==> src/rtl/nco_pkg.sv <==
// Shared constants and helpers for the NCO phase generator slice.
// Latency: n/a (package only).
// Backpressure: n/a (package only).
package nco_pkg;

  // Default accumulator and output phase widths.
  localparam int unsigned NCO_ACC_W_DEF = 32;
  localparam int unsigned NCO_PH_W_DEF  = 12;

  // Dither LFSR: x^16+x^14+x^13+x^11+1 in right-shifting Galois form.
  localparam int unsigned LFSR_W    = 16;
  localparam logic [15:0] LFSR_POLY = 16'hB400;
  localparam logic [15:0] LFSR_SEED = 16'hACE1;

  // One Galois step: shift right, fold the polynomial back in when bit 0 falls out.
  function automatic logic [15:0] lfsr_next(input logic [15:0] s);
    logic [15:0] r;
    r = s >> 1;
    if (s[0]) begin
      r = r ^ LFSR_POLY;
    end
    return r;
  endfunction

  // Number of dither bits: the truncated low bits, never more than the LFSR provides.
  function automatic int unsigned dither_w(input int unsigned acc_w, input int unsigned ph_w);
    int unsigned d;
    d = acc_w - ph_w;
    if (d > LFSR_W) begin
      d = LFSR_W;
    end
    return d;
  endfunction

endpackage

==> src/rtl/nco_lfsr.sv <==
// 16-bit Galois LFSR producing a pseudo-random dither word, advanced by en.
// Latency: new state visible one clock after each en.
// Backpressure: none; free-running on en, state held otherwise.
module nco_lfsr
  import nco_pkg::*;
(
  input  logic        clk,
  input  logic        rst_n,
  input  logic        en,
  output logic [15:0] lfsr_q
);

  // Advance one step per sample strobe; seed restored on reset.
  always_ff @(posedge clk or negedge rst_n) begin
    if (!rst_n) begin
      lfsr_q <= LFSR_SEED;
    end else if (en) begin
      lfsr_q <= lfsr_next(lfsr_q);
    end
  end

endmodule

==> src/rtl/nco_phase_gen.sv <==
// NCO phase generator: accumulates a shadowed tuning word per en, adds an offset, emits PH_W phase.
// Latency: en in cycle N gives phase/phase_valid in N+1; new FTW steps from the en after the applying en.
// Backpressure: ftw_ready low while the shadow holds an unapplied word; offset always accepted.
// Optional spur-whitening dither on the truncated bits is built when NCO_DITHER_EN is defined.
module nco_phase_gen
  import nco_pkg::*;
#(
  parameter int unsigned ACC_W = NCO_ACC_W_DEF,
  parameter int unsigned PH_W  = NCO_PH_W_DEF
) (
  input  logic             clk,
  input  logic             rst_n,
  input  logic             en,
  input  logic             sync,
  input  logic [ACC_W-1:0] ftw_data,
  input  logic             ftw_valid,
  output logic             ftw_ready,
  input  logic [PH_W-1:0]  pofs_data,
  input  logic             pofs_valid,
  output logic [PH_W-1:0]  phase,
  output logic             phase_valid,
  output logic             ftw_applied
);

  // Catch illegal parameterisations at elaboration time.
  if (PH_W > ACC_W || PH_W == 0) begin : g_bad_ph_w
    $error("nco_phase_gen: PH_W must be in 1..ACC_W");
  end
  if (ACC_W < 16 || ACC_W > 48) begin : g_bad_acc_w
    $error("nco_phase_gen: ACC_W must be in 16..48");
  end

  logic [ACC_W-1:0] acc;
  logic [ACC_W-1:0] ftw_act;
  logic [ACC_W-1:0] ftw_shadow;
  logic             shadow_full;
  logic             sync_pend;
  logic [PH_W-1:0]  pofs;

  logic             ftw_xfer;
  logic             apply_now;
  logic             zero_acc;
  logic [ACC_W-1:0] acc_next;
  logic [ACC_W-1:0] acc_dith;
  logic [PH_W-1:0]  phase_trunc;

  // Shadow accepts a word only when empty, so capture and apply never coincide.
  assign ftw_ready = !shadow_full;
  assign ftw_xfer  = ftw_valid && !shadow_full;
  assign apply_now = en && shadow_full;

  // A sync arriving with en zeroes on that same en; otherwise it waits in sync_pend.
  assign zero_acc  = sync || sync_pend;
  assign acc_next  = zero_acc ? '0 : (acc + ftw_act);

`ifdef NCO_DITHER_EN
  localparam int unsigned DITH_W = dither_w(ACC_W, PH_W);

  logic [15:0] lfsr_q;

  nco_lfsr u_lfsr (
    .clk    (clk),
    .rst_n  (rst_n),
    .en     (en),
    .lfsr_q (lfsr_q)
  );

  // Dither only perturbs the value being truncated; the accumulator stays exact.
  if (DITH_W > 0) begin : g_dith
    logic [ACC_W-1:0] dith_ext;
    assign dith_ext = {{(ACC_W-DITH_W){1'b0}}, lfsr_q[DITH_W-1:0]};
    assign acc_dith = acc_next + dith_ext;
    if (DITH_W < 16) begin : g_lfsr_spare
      logic lfsr_spare;
      assign lfsr_spare = ^lfsr_q[15:DITH_W];
    end
  end else begin : g_nodith
    logic lfsr_spare;
    assign lfsr_spare = ^lfsr_q;
    assign acc_dith   = acc_next;
  end
`else
  assign acc_dith = acc_next;
`endif

  assign phase_trunc = acc_dith[ACC_W-1 -: PH_W];

  // Tuning-word shadow: capture on handshake, promote to active on the next en.
  always_ff @(posedge clk or negedge rst_n) begin
    if (!rst_n) begin
      ftw_shadow  <= '0;
      shadow_full <= 1'b0;
      ftw_act     <= '0;
      ftw_applied <= 1'b0;
    end else begin
      ftw_applied <= apply_now;
      if (apply_now) begin
        ftw_act     <= ftw_shadow;
        shadow_full <= 1'b0;
      end else if (ftw_xfer) begin
        ftw_shadow  <= ftw_data;
        shadow_full <= 1'b1;
      end
    end
  end

  // Phase accumulator with deferred sync; the applying en still steps with the old word.
  always_ff @(posedge clk or negedge rst_n) begin
    if (!rst_n) begin
      acc       <= '0;
      sync_pend <= 1'b0;
    end else if (en) begin
      acc       <= acc_next;
      sync_pend <= 1'b0;
    end else if (sync) begin
      sync_pend <= 1'b1;
    end
  end

  // Phase offset register, updated whenever offered.
  always_ff @(posedge clk or negedge rst_n) begin
    if (!rst_n) begin
      pofs <= '0;
    end else if (pofs_valid) begin
      pofs <= pofs_data;
    end
  end

  // Registered phase output: new word on each en, held with valid low otherwise.
  always_ff @(posedge clk or negedge rst_n) begin
    if (!rst_n) begin
      phase       <= '0;
      phase_valid <= 1'b0;
    end else begin
      phase_valid <= en;
      if (en) begin
        phase <= phase_trunc + pofs;
      end
    end
  end

endmodule

==> config.mk <==
export PLATFORM = ihp-sg13g2
export DESIGN_NAME = nco_phase_gen
export DESIGN_NICKNAME = d
export VERILOG_FILES = /design/src/rtl/nco_pkg.sv /design/src/rtl/nco_lfsr.sv /design/src/rtl/nco_phase_gen.sv
export SDC_FILE = /design/constraint.sdc
export NUM_CORES = 1
export LEC_CHECK = 0
export ABC_AREA = 1
export BUFFER_PORTS_ARGS = -buffer_cell sg13g2_buf_2
export CAP_MARGIN = 30
export CORE_ASPECT_RATIO = 0.6
export CORE_MARGIN = 22
export CORE_UTILIZATION = 55
export CTS_BUF_LIST = sg13g2_buf_8
export DETAILED_ROUTE_END_ITERATION = 16
export GPL_TIMING_DRIVEN = 0
export HOLD_SLACK_MARGIN = 0.03
export PLACE_DENSITY = 0.77
export SETUP_SLACK_MARGIN = 0.2
export SYNTH_ARGS = -nofsm -noshare
export SYNTH_HDL_FRONTEND = slang
export SYNTH_SLANG_ARGS = --single-unit
==> constraint.sdc <==
create_clock -name clk -period 3.01 [get_ports clk]
set_clock_uncertainty 0.15 [all_clocks]
set_input_delay 0.7525 -clock clk [delete_from_list [all_inputs] [get_ports clk]]
set_output_delay 0.7525 -clock clk [all_outputs]
set_load 0.03 [all_outputs]
==> results of run 1 <==
==> routing by layer <==
layer,global-route usage (%),vias to the layer above,share of wire (%)
Metal1,-,3041,-
Metal5,0,-,0.21
Metal4,0.984,11,10
Metal2,24.0,2894,48
Metal3,14.5,418,41
==> power by group through the flow <==
| stage | clock network [mW] | registers, mW | logic [mW] |
|---|---|---|---|
| after floorplan | 0 | 3.06 | 1.17 |
| after global placement | 0 | 3.04 | 1.49 |
| after detailed placement | 0 | 3.05 | 1.58 |
| after CTS | 1.76 | 3.04 | 1.86 |
| after global routing | 1.85 | 3.08 | 2.44 |
| final | 1.77 | 3.05 | 2.25 |
==> worst min-delay path, cell delays in order (launching register included) <==
cell and delay (ns):
dfrbpq_1 0.17, nor2_1 0.05, a21oi_1 0.03
==> worst max-delay path by stage <==
stage | startpoint | slack (ns) | end
after floorplan | ftw_act[0] | 0.24 | phase[11]
after global placement | ftw_act[0] | -0.13 | phase[11]
after detailed placement | ftw_act[0] | -0.27 | phase[11]
after CTS | acc[0] | -0.18 | acc[0]
after global routing | ftw_act[0] | -1.02 | acc[7]
final | acc[0] | -0.88 | acc[0]
==> metrics by stage <==
step	instance area (um2)	hold slack, ns
detailed placement	12600	0.141
floorplan	11700	0.121
finish	15100	0.145
CTS	14600	0.144
global route	15100	0.163
global placement	12300	0.133
==> cell usage after synthesis <==
library cell    n  area, um2
nor2_2          5       54.4
inv_2           3       21.8
nand2b_1       14        127
buf_4           2       29.0
nand2_2        33        359
xor2_1          8        116
inv_4           1       10.9
nor3_2          2       32.7
inv_1          81        441
nor2_1         80        581
nand2_1       122        885
nor2b_2         1       12.7
dfrbpq_1      124       6070
a22oi_1         1       10.8
nor3_1          3       27.2
nand2b_2        4       58.1
xnor2_1        21        305
nand3_1        36        327
a21oi_1        53        481
buf_1          21        152
a21oi_2         6       87.1
and2_1          2       18.1
a221oi_1        1       14.5
o21ai_1        44        399
mux2_1         48        871
nor2b_1         8       72.6
nand4_1         2       21.8
buf_2           1       9.07
nand3b_1        3       38.1
a21o_1          2       25.4
or2_1           2       18.1
and2_2          1       10.9
==> registers in the layout, indices dropped and copies added, names as in the netlist <==
register	count
pofs	12
shadow_full	1
phase	12
sync_pend	1
ftw_act	32
ftw_applied	1
acc	32
ftw_shadow	32
phase_valid	1
==> timing repair <==
action,CTS,global route
resized for setup,17,53
gates cloned,0,0
pin swaps,14,30
hold endpoints to repair,0,0
setup buffers,105,33
endpoints found under the setup margin,9,19
==> layout make-up <==
cell class | instances | area share, %
sequential | 124 | 40.4
multi-input combinational | 502 | 33.6
timing repair buffer | 243 | 13.7
clock buffer | 49 | 7.68
inverter | 85 | 3.18
buffer | 24 | 1.27
clock inverter | 4 | 0.145
==> cell families after synthesis <==
logic type | count (synthesis) | share of synthesized area (%)
muxes | 48 | 7.45
buffers and inverters | 109 | 5.68
DFF | 124 | 52.0
AOI/OAI and AO/OA | 107 | 8.71
xor gates and xnor gates | 29 | 3.60
and+or+nand+nor | 318 | 22.6
==> results.tsv, run 1 <==
metric	value	unit
critPathArrivalTime	3.91	ns
max_cap_viol_count	0	
r2r_end	acc[0]	
powerDensity	469	mW/mm2
min_path_type	flip-flop to flip-flop	
p_int	5.05	mW
syn2layout_area_growth	28.7	%
pin_count	65	
detail-route-antenna-nets	0	
rows	29	
worstPathRequired	3.03	ns
ys_ff_latch	124	
path_clk_slew	0.02	ns
cp_num_buf_inv	45	
finalSetupViolations	15	
p_switching	2.02	mW
min_from	phase[3]	
grt_util_all_layers	9.53	%
cp-end-kind	flip-flop	
total_leakage_power	472	nW
die_h	157	um
viasPerCell	6.17	
finalPower	7.07	mW
r2r-start	acc[0]	
path_common_cell	buf_1	
clockBufferDepth	3	
pwr-share-comb	31.8	%
multi_input_area	0.00506	mm2
dr_wl_metal3	11.5	mm
coreArea	0.0206	mm2
fin_crit	3.89	ns
crit_family	buffers and inverters	
antenna_found_initial	0	
yosys_warnings	1	
place_congestion	0.496	
cts_tree	built	
cp_num_cells	48	
outcome	finished, violations left	
max_stage_delay	0.19	ns
drv_fanout	1	
metal4_length	2.77	mm
setup_ws	-0.883	ns
worstSetupPathType	flip-flop to flip-flop	
switching_share	28.6	%
seq_power_share	43.1	%
die_area	0.0364	mm2
instances_no_fill	1031	
drc_errors	0	
ir_drop	0.00850	V
finish.utilization	73.2	%
hold_depth	2	
slew_viol_final	0	
drtIter0Drc	474	
tightest_slew	0.291	ns
final_cell_mix	170 x buf_1, 120 x dfrbpq_1, 107 x nand2_1	
start_util	56.8	%
fmax	257	MHz
netlist_area	0.0117	mm2
placed_cells	840	
vias	6364	
die_x	232	um
nets	1079	
cts-hold-fix-buffers	0	
syn_nets	785	
cp_slowest_cell	dfrbpq_2	
rsz0062_at_grt	true	
r2r_cells	48	
dr.pass1.iters	5	
crit_fanout	2	
fillerInstances	859	
root_buffer	buf_8	
metal2Wirelength	13.4	mm
wl_per_cell	26.9	um
layout-drive-gt1-share	22.9	%
startpoint_type	flip-flop	
n_antenna_cell	0	
p_clk_share	25.0	%
min_to	phase[3]	
grt_pass1_wl	40.4	mm
insertion_delay	0.31	ns
tap_cells	0	
hpwl	17.2	mm
wl	27.7	mm
place_ws	-0.271	ns
grt_max_degree	17	
fin_tns_setup	-5.57	ns
violations	max-fanout violations, negative setup slack	
clock-sinks	124	
yosysSeqAreaShare	52.0	%
synth_cell_types	32	
gr-total-overflow	0	
numCtsBuffers	49	
cts-htree-levels	5	
r2r_slack	-0.88	ns
avgSynthCellArea	15.9	um2
relSlewSlack	88.4	%
final_common_cell	buf_1	
fin_crit_sh	129	%
seqCellArea	0.00608	mm2
portBuffers	63	
grt_pass1_vias	6198	
hold_viol	0	
synthCells	735	
(Power assumes the default switching activity.)
==> inputs of run 2 (changes only) <==
Clock period 3.01 ns to 3.6 ns, I/O delays scaled along.
==> run 2 against run 1 <==
  * The flow finishes with violations (max-fanout violations)
  * Critical path depth shrank 8
  * Register-to-register slack gained 1.1 ns
  * Critical path type unchanged
  * Hold slack gained 0.0031 ns
  * Sequential share of layout area grew 3.0 points
  * Sequential power shrank 17%
  * Routed wire length shrank 18%
  * Utilization shrank 5.0 points
  * Non-clock buffer count shrank 107
  * Critical endpoint is now phase[11]
  * First-iteration DRC count shrank 36%
==> results.tsv, run 2 (same netlist as run 1, synthesis figures left out) <==
metric	value	unit
tap_cells	0	
tightest_slew	0.290	ns
fin_crit_sh	93.0	%
path_common_cell	nand2_2	
critPathArrivalTime	3.38	ns
vias	5506	
wl_per_cell	24.7	um
hold_depth	2	
gr-total-overflow	0	
n_antenna_cell	0	
cts-htree-levels	5	
path_clk_slew	0.02	ns
portBuffers	63	
p_switching	1.46	mW
clockBufferDepth	3	
pin_count	65	
fin_tns_setup	0	ns
place_ws	0.319	ns
antenna_found_initial	0	
numCtsBuffers	49	
syn2layout_area_growth	19.9	%
grt_pass1_vias	5643	
wl	22.8	mm
max_stage_delay	0.19	ns
die_h	157	um
start_util	56.8	%
hpwl	17.2	mm
drv_fanout	1	
worstPathRequired	3.63	ns
fin_crit	3.35	ns
final_common_cell	dfrbpq_1	
min_to	phase[0]	
hold_viol	0	
seq_power_share	46.7	%
cp-end-kind	flip-flop	
min_from	phase[0]	
grt_max_degree	17	
r2r_slack	0.25	ns
cts-hold-fix-buffers	0	
root_buffer	buf_8	
slew_viol_final	0	
finish.utilization	68.1	%
finalSetupViolations	0	
detail-route-antenna-nets	0	
dr.pass1.iters	4	
final_cell_mix	120 x dfrbpq_1, 118 x nand2_1, 93 x buf_1	
p_clk_share	27.0	%
startpoint_type	flip-flop	
crit_fanout	3	
r2r-start	ftw_act[1]	
p_int	3.97	mW
rows	29	
r2r_cells	40	
metal4_length	740	um
grt_pass1_wl	35.5	mm
drtIter0Drc	302	
min_path_type	flip-flop to flip-flop	
viasPerCell	5.96	
cts_tree	built	
total_leakage_power	507	nW
layout-drive-gt1-share	19.9	%
pwr-share-comb	26.3	%
die_x	232	um
dr_wl_metal3	10.3	mm
switching_share	26.9	%
setup_ws	0.252	ns
insertion_delay	0.30	ns
worstSetupPathType	flip-flop to flip-flop	
clock-sinks	124	
violations	max-fanout violations	
outcome	finished, violations left	
nets	972	
fmax	299	MHz
largestRegisters	acc x32, ftw_act x32, ftw_shadow x32	
die_area	0.0364	mm2
grt_util_all_layers	8.29	%
drc_errors	0	
r2r_end	phase[11]	
hold_ws	0.148	ns
place_congestion	0.496	
ir_drop	0.00824	V
cp_slowest_cell	dfrbpq_2	
coreArea	0.0206	mm2
relSlewSlack	88.5	%
powerDensity	388	mW/mm2
metal2Wirelength	11.8	mm
max_cap_viol_count	0	
rsz0062_at_grt	true	
run 2: power by group through the flow:
stage          registers [mW]  clock network (mW)  logic [mW]
2_1_floorplan            2.56                   0       0.977
3_3_place_gp             2.54                   0        1.25
3_5_place_dp             2.55                   0        1.32
4_1_cts                  2.54                1.47        1.34
5_1_grt                  2.57                1.54        1.58
6_report                 2.54                1.47        1.43
run 2: what timing repair did:
action,4_1_cts,5_1_grt
setup endpoints to repair,0,4
resized for setup,0,12
setup buffers,0,31
run 2: per-stage QoR:
step	area, um2	std cells	power (mW)
floorplan	11700	735	3.53
detailed placement	12600	840	3.87
CTS	13700	893	5.35
finish	14000	924	5.44
global placement	12300	798	3.78
global route	14000	924	5.69
run 2: layout make-up:
cell class	count	area [um2]
Multi-Input combinational cell	502	4980
Fill cell	984	6560
Sequential cell	124	6080
Inverter	85	477
Clock inverter	4	21.8
Clock buffer	49	1160
Buffer	24	191
Timing Repair Buffer	136	1110
run 2: critical path, delay by kind of cell (launching register included):
| family | cells | cell delay, ns |
|---|---|---|
| AND/OR/NAND/NOR | 34 | 2.41 |
| AO/OA/AOI/OAI | 3 | 0.25 |
| buffers and inverters | 3 | 0.22 |
| flip-flops | 1 | 0.19 |
run 2: routing by layer:
metal	vias up	global-route usage [%]	part of all wire, %
Metal1	2829	-	-
Metal2	2489	20.3	52
Metal4	8	0	3.2
Metal3	180	13.7	45
Metal5	-	0	0.15
run 2: how the worst max path moves through the flow:
stage / start / to / cells past startpoint
after floorplan: ftw_act[0] / phase[11] / 42
after global placement: ftw_act[0] / phase[11] / 42
after detailed placement: ftw_act[0] / phase[11] / 42
after CTS: ftw_act[0] / phase[11] / 42
after global routing: ftw_act[1] / phase[10] / 39
final: ftw_act[1] / phase[11] / 40
==> inputs of run 3 (changes only) <==
Settings changed: CORE_MARGIN 22 to default, REMOVE_ABC_BUFFERS from default to 1.
==> run 3 against run 2 <==
  * The flow still finishes with violations (max-fanout violations)
  * Total power up 2.1%
  * Global-route usage up 0.65 points
  * Combinational power up 8%
  * Utilization up 0.64 points
  * Die area down 9.4%
  * Clock-buffer cell count unchanged
  * Hold slack worse by 0.0078 ns
  * Cell count up 2.3%
  * Critical path type unchanged
  * Largest power group unchanged
==> results.tsv, run 3 (same netlist as run 1, synthesis figures left out) <==
metric	value	unit
outcome	finished, violations left	
violations	max-fanout violations	
min_to	acc[0]	
drtIter0Drc	413	
ir_drop	0.0158	V
hpwl	16.2	mm
die_x	223	um
place_congestion	0.483	
fin_tns_setup	0	ns
final_cell_mix	120 x dfrbpq_1, 117 x nand2_1, 114 x buf_1	
root_buffer	buf_8	
wl	22.4	mm
crit_fanout	3	
placed_cells	832	
die_area	0.0330	mm2
cts-htree-levels	5	
numCtsBuffers	49	
postLayoutCellArea	0.0141	mm2
r2r-start	acc[1]	
drc_errors	0	
finalSetupViolations	0	
grt_pass1_vias	5493	
tap_cells	0	
grt_util_all_layers	8.94	%
tightest_slew	0.269	ns
fmax	293	MHz
max_cap_viol_count	0	
nets	993	
dr.pass1.iters	4	
insertion_delay	0.30	ns
hold_ws	0.140	ns
place_ws	0.275	ns
finish.utilization	68.8	%
worstPathRequired	3.61	ns
final_common_cell	dfrbpq_1	
cp_num_cells	43	
startpoint_type	flip-flop	
min_path_type	flip-flop to flip-flop	
relSlewSlack	89.3	%
antenna_found_initial	0	
critPathArrivalTime	3.42	ns
multi_input_area	0.00498	mm2
fillerInstances	965	
cp_slowest_cell	dfrbpq_2	
detail-route-antenna-nets	0	
powerDensity	392	mW/mm2
r2r_cells	43	
finalPower	5.55	mW
total_leakage_power	505	nW
slew_viol_final	0	
rsz0062_at_grt	true	
grt_pass1_wl	34.6	mm
path_common_cell	buf_1	
path_clk_slew	0.02	ns
viasPerCell	5.92	
seqCellArea	0.00608	mm2
die_h	148	um
r2r_slack	0.19	ns
cp_num_buf_inv	27	
max_stage_delay	0.19	ns
start_util	56.8	%
r2r_end	acc[13]	
cp-end-kind	flip-flop	
n_antenna_cell	0	
fin_crit	3.41	ns
layout-drive-gt1-share	19.5	%
min_from	acc[0]	
gr-total-overflow	0	
clockBufferDepth	3	
worstSetupPathType	flip-flop to flip-flop	
syn2layout_area_growth	21.0	%
cts_tree	built	
grt_max_degree	17	
wl_per_cell	23.7	um
hold_viol	0	
vias	5592	
clock-sinks	124	
largestRegisters	acc x32, ftw_act x32, ftw_shadow x32	
portBuffers	64	
instances_no_fill	945	
crit_family	buffers and inverters	
pin_count	65	
placed_area	0.0125	mm2
hold_depth	2	
rows	29	
drv_fanout	1	
setup_ws	0.193	ns
fin_crit_sh	94.7	%
coreArea	0.0206	mm2
-- run 3: cell types whose count changed in the layout (fill, tap and decap cells not counted), sizes merged --
| cell | delta |
|---|---|
| buf | +21 |
-- run 3: where the power goes --
| part | switching (mW) | internal (mW) | total (mW) |
|---|---|---|---|
| clock network | 0.468 | 0.996 | 1.46 |
| logic | 0.883 | 0.661 | 1.54 |
| registers | 0.162 | 2.38 | 2.54 |
-- run 3: cell type report --
cell class | count | area share [%]
Timing Repair Buffer | 181 | 10.1
Clock buffer | 49 | 8.17
Clock inverter | 4 | 0.154
Multi-Input combinational cell | 502 | 35.2
Inverter | 85 | 3.36
Sequential cell | 124 | 43.0
-- run 3: routing by layer --
metal,vias up,GRT usage (%),wire length [um]
Metal2,2539,22.9,11700
Metal3,172,13.7,9550
Metal1,2878,-,-
Metal4,3,0.424,1070
Metal5,-,0,41
-- run 3: worst reg2reg max path, delay by kind of cell, from the launching register on --
| family | cells | stage delay (ns) |
|---|---|---|
| buffers and inverters | 27 | 1.78 |
| AND/OR/NAND/NOR | 13 | 0.91 |
| flip-flops | 1 | 0.19 |
| XOR/XNOR | 1 | 0.09 |
| AO/OA/AOI/OAI | 2 | 0.12 |
-- run 3: worst max-delay path by stage --
stage                     from          to  slack (ns)
finish                  acc[1]     acc[13]        0.19
global route        ftw_act[0]     acc[13]       -0.07
CTS                 ftw_act[0]   phase[11]        0.22
detailed placement  ftw_act[0]   phase[11]        0.27
global placement            en  ftw_act[1]       -0.01
floorplan           ftw_act[0]   phase[11]        0.83
-- run 3: timing repair --
action,CTS,global route
hold buffers,0,0
pin swaps,1,16
setup buffers,1,59
setup endpoints to repair,1,5
gates resized for setup,0,14
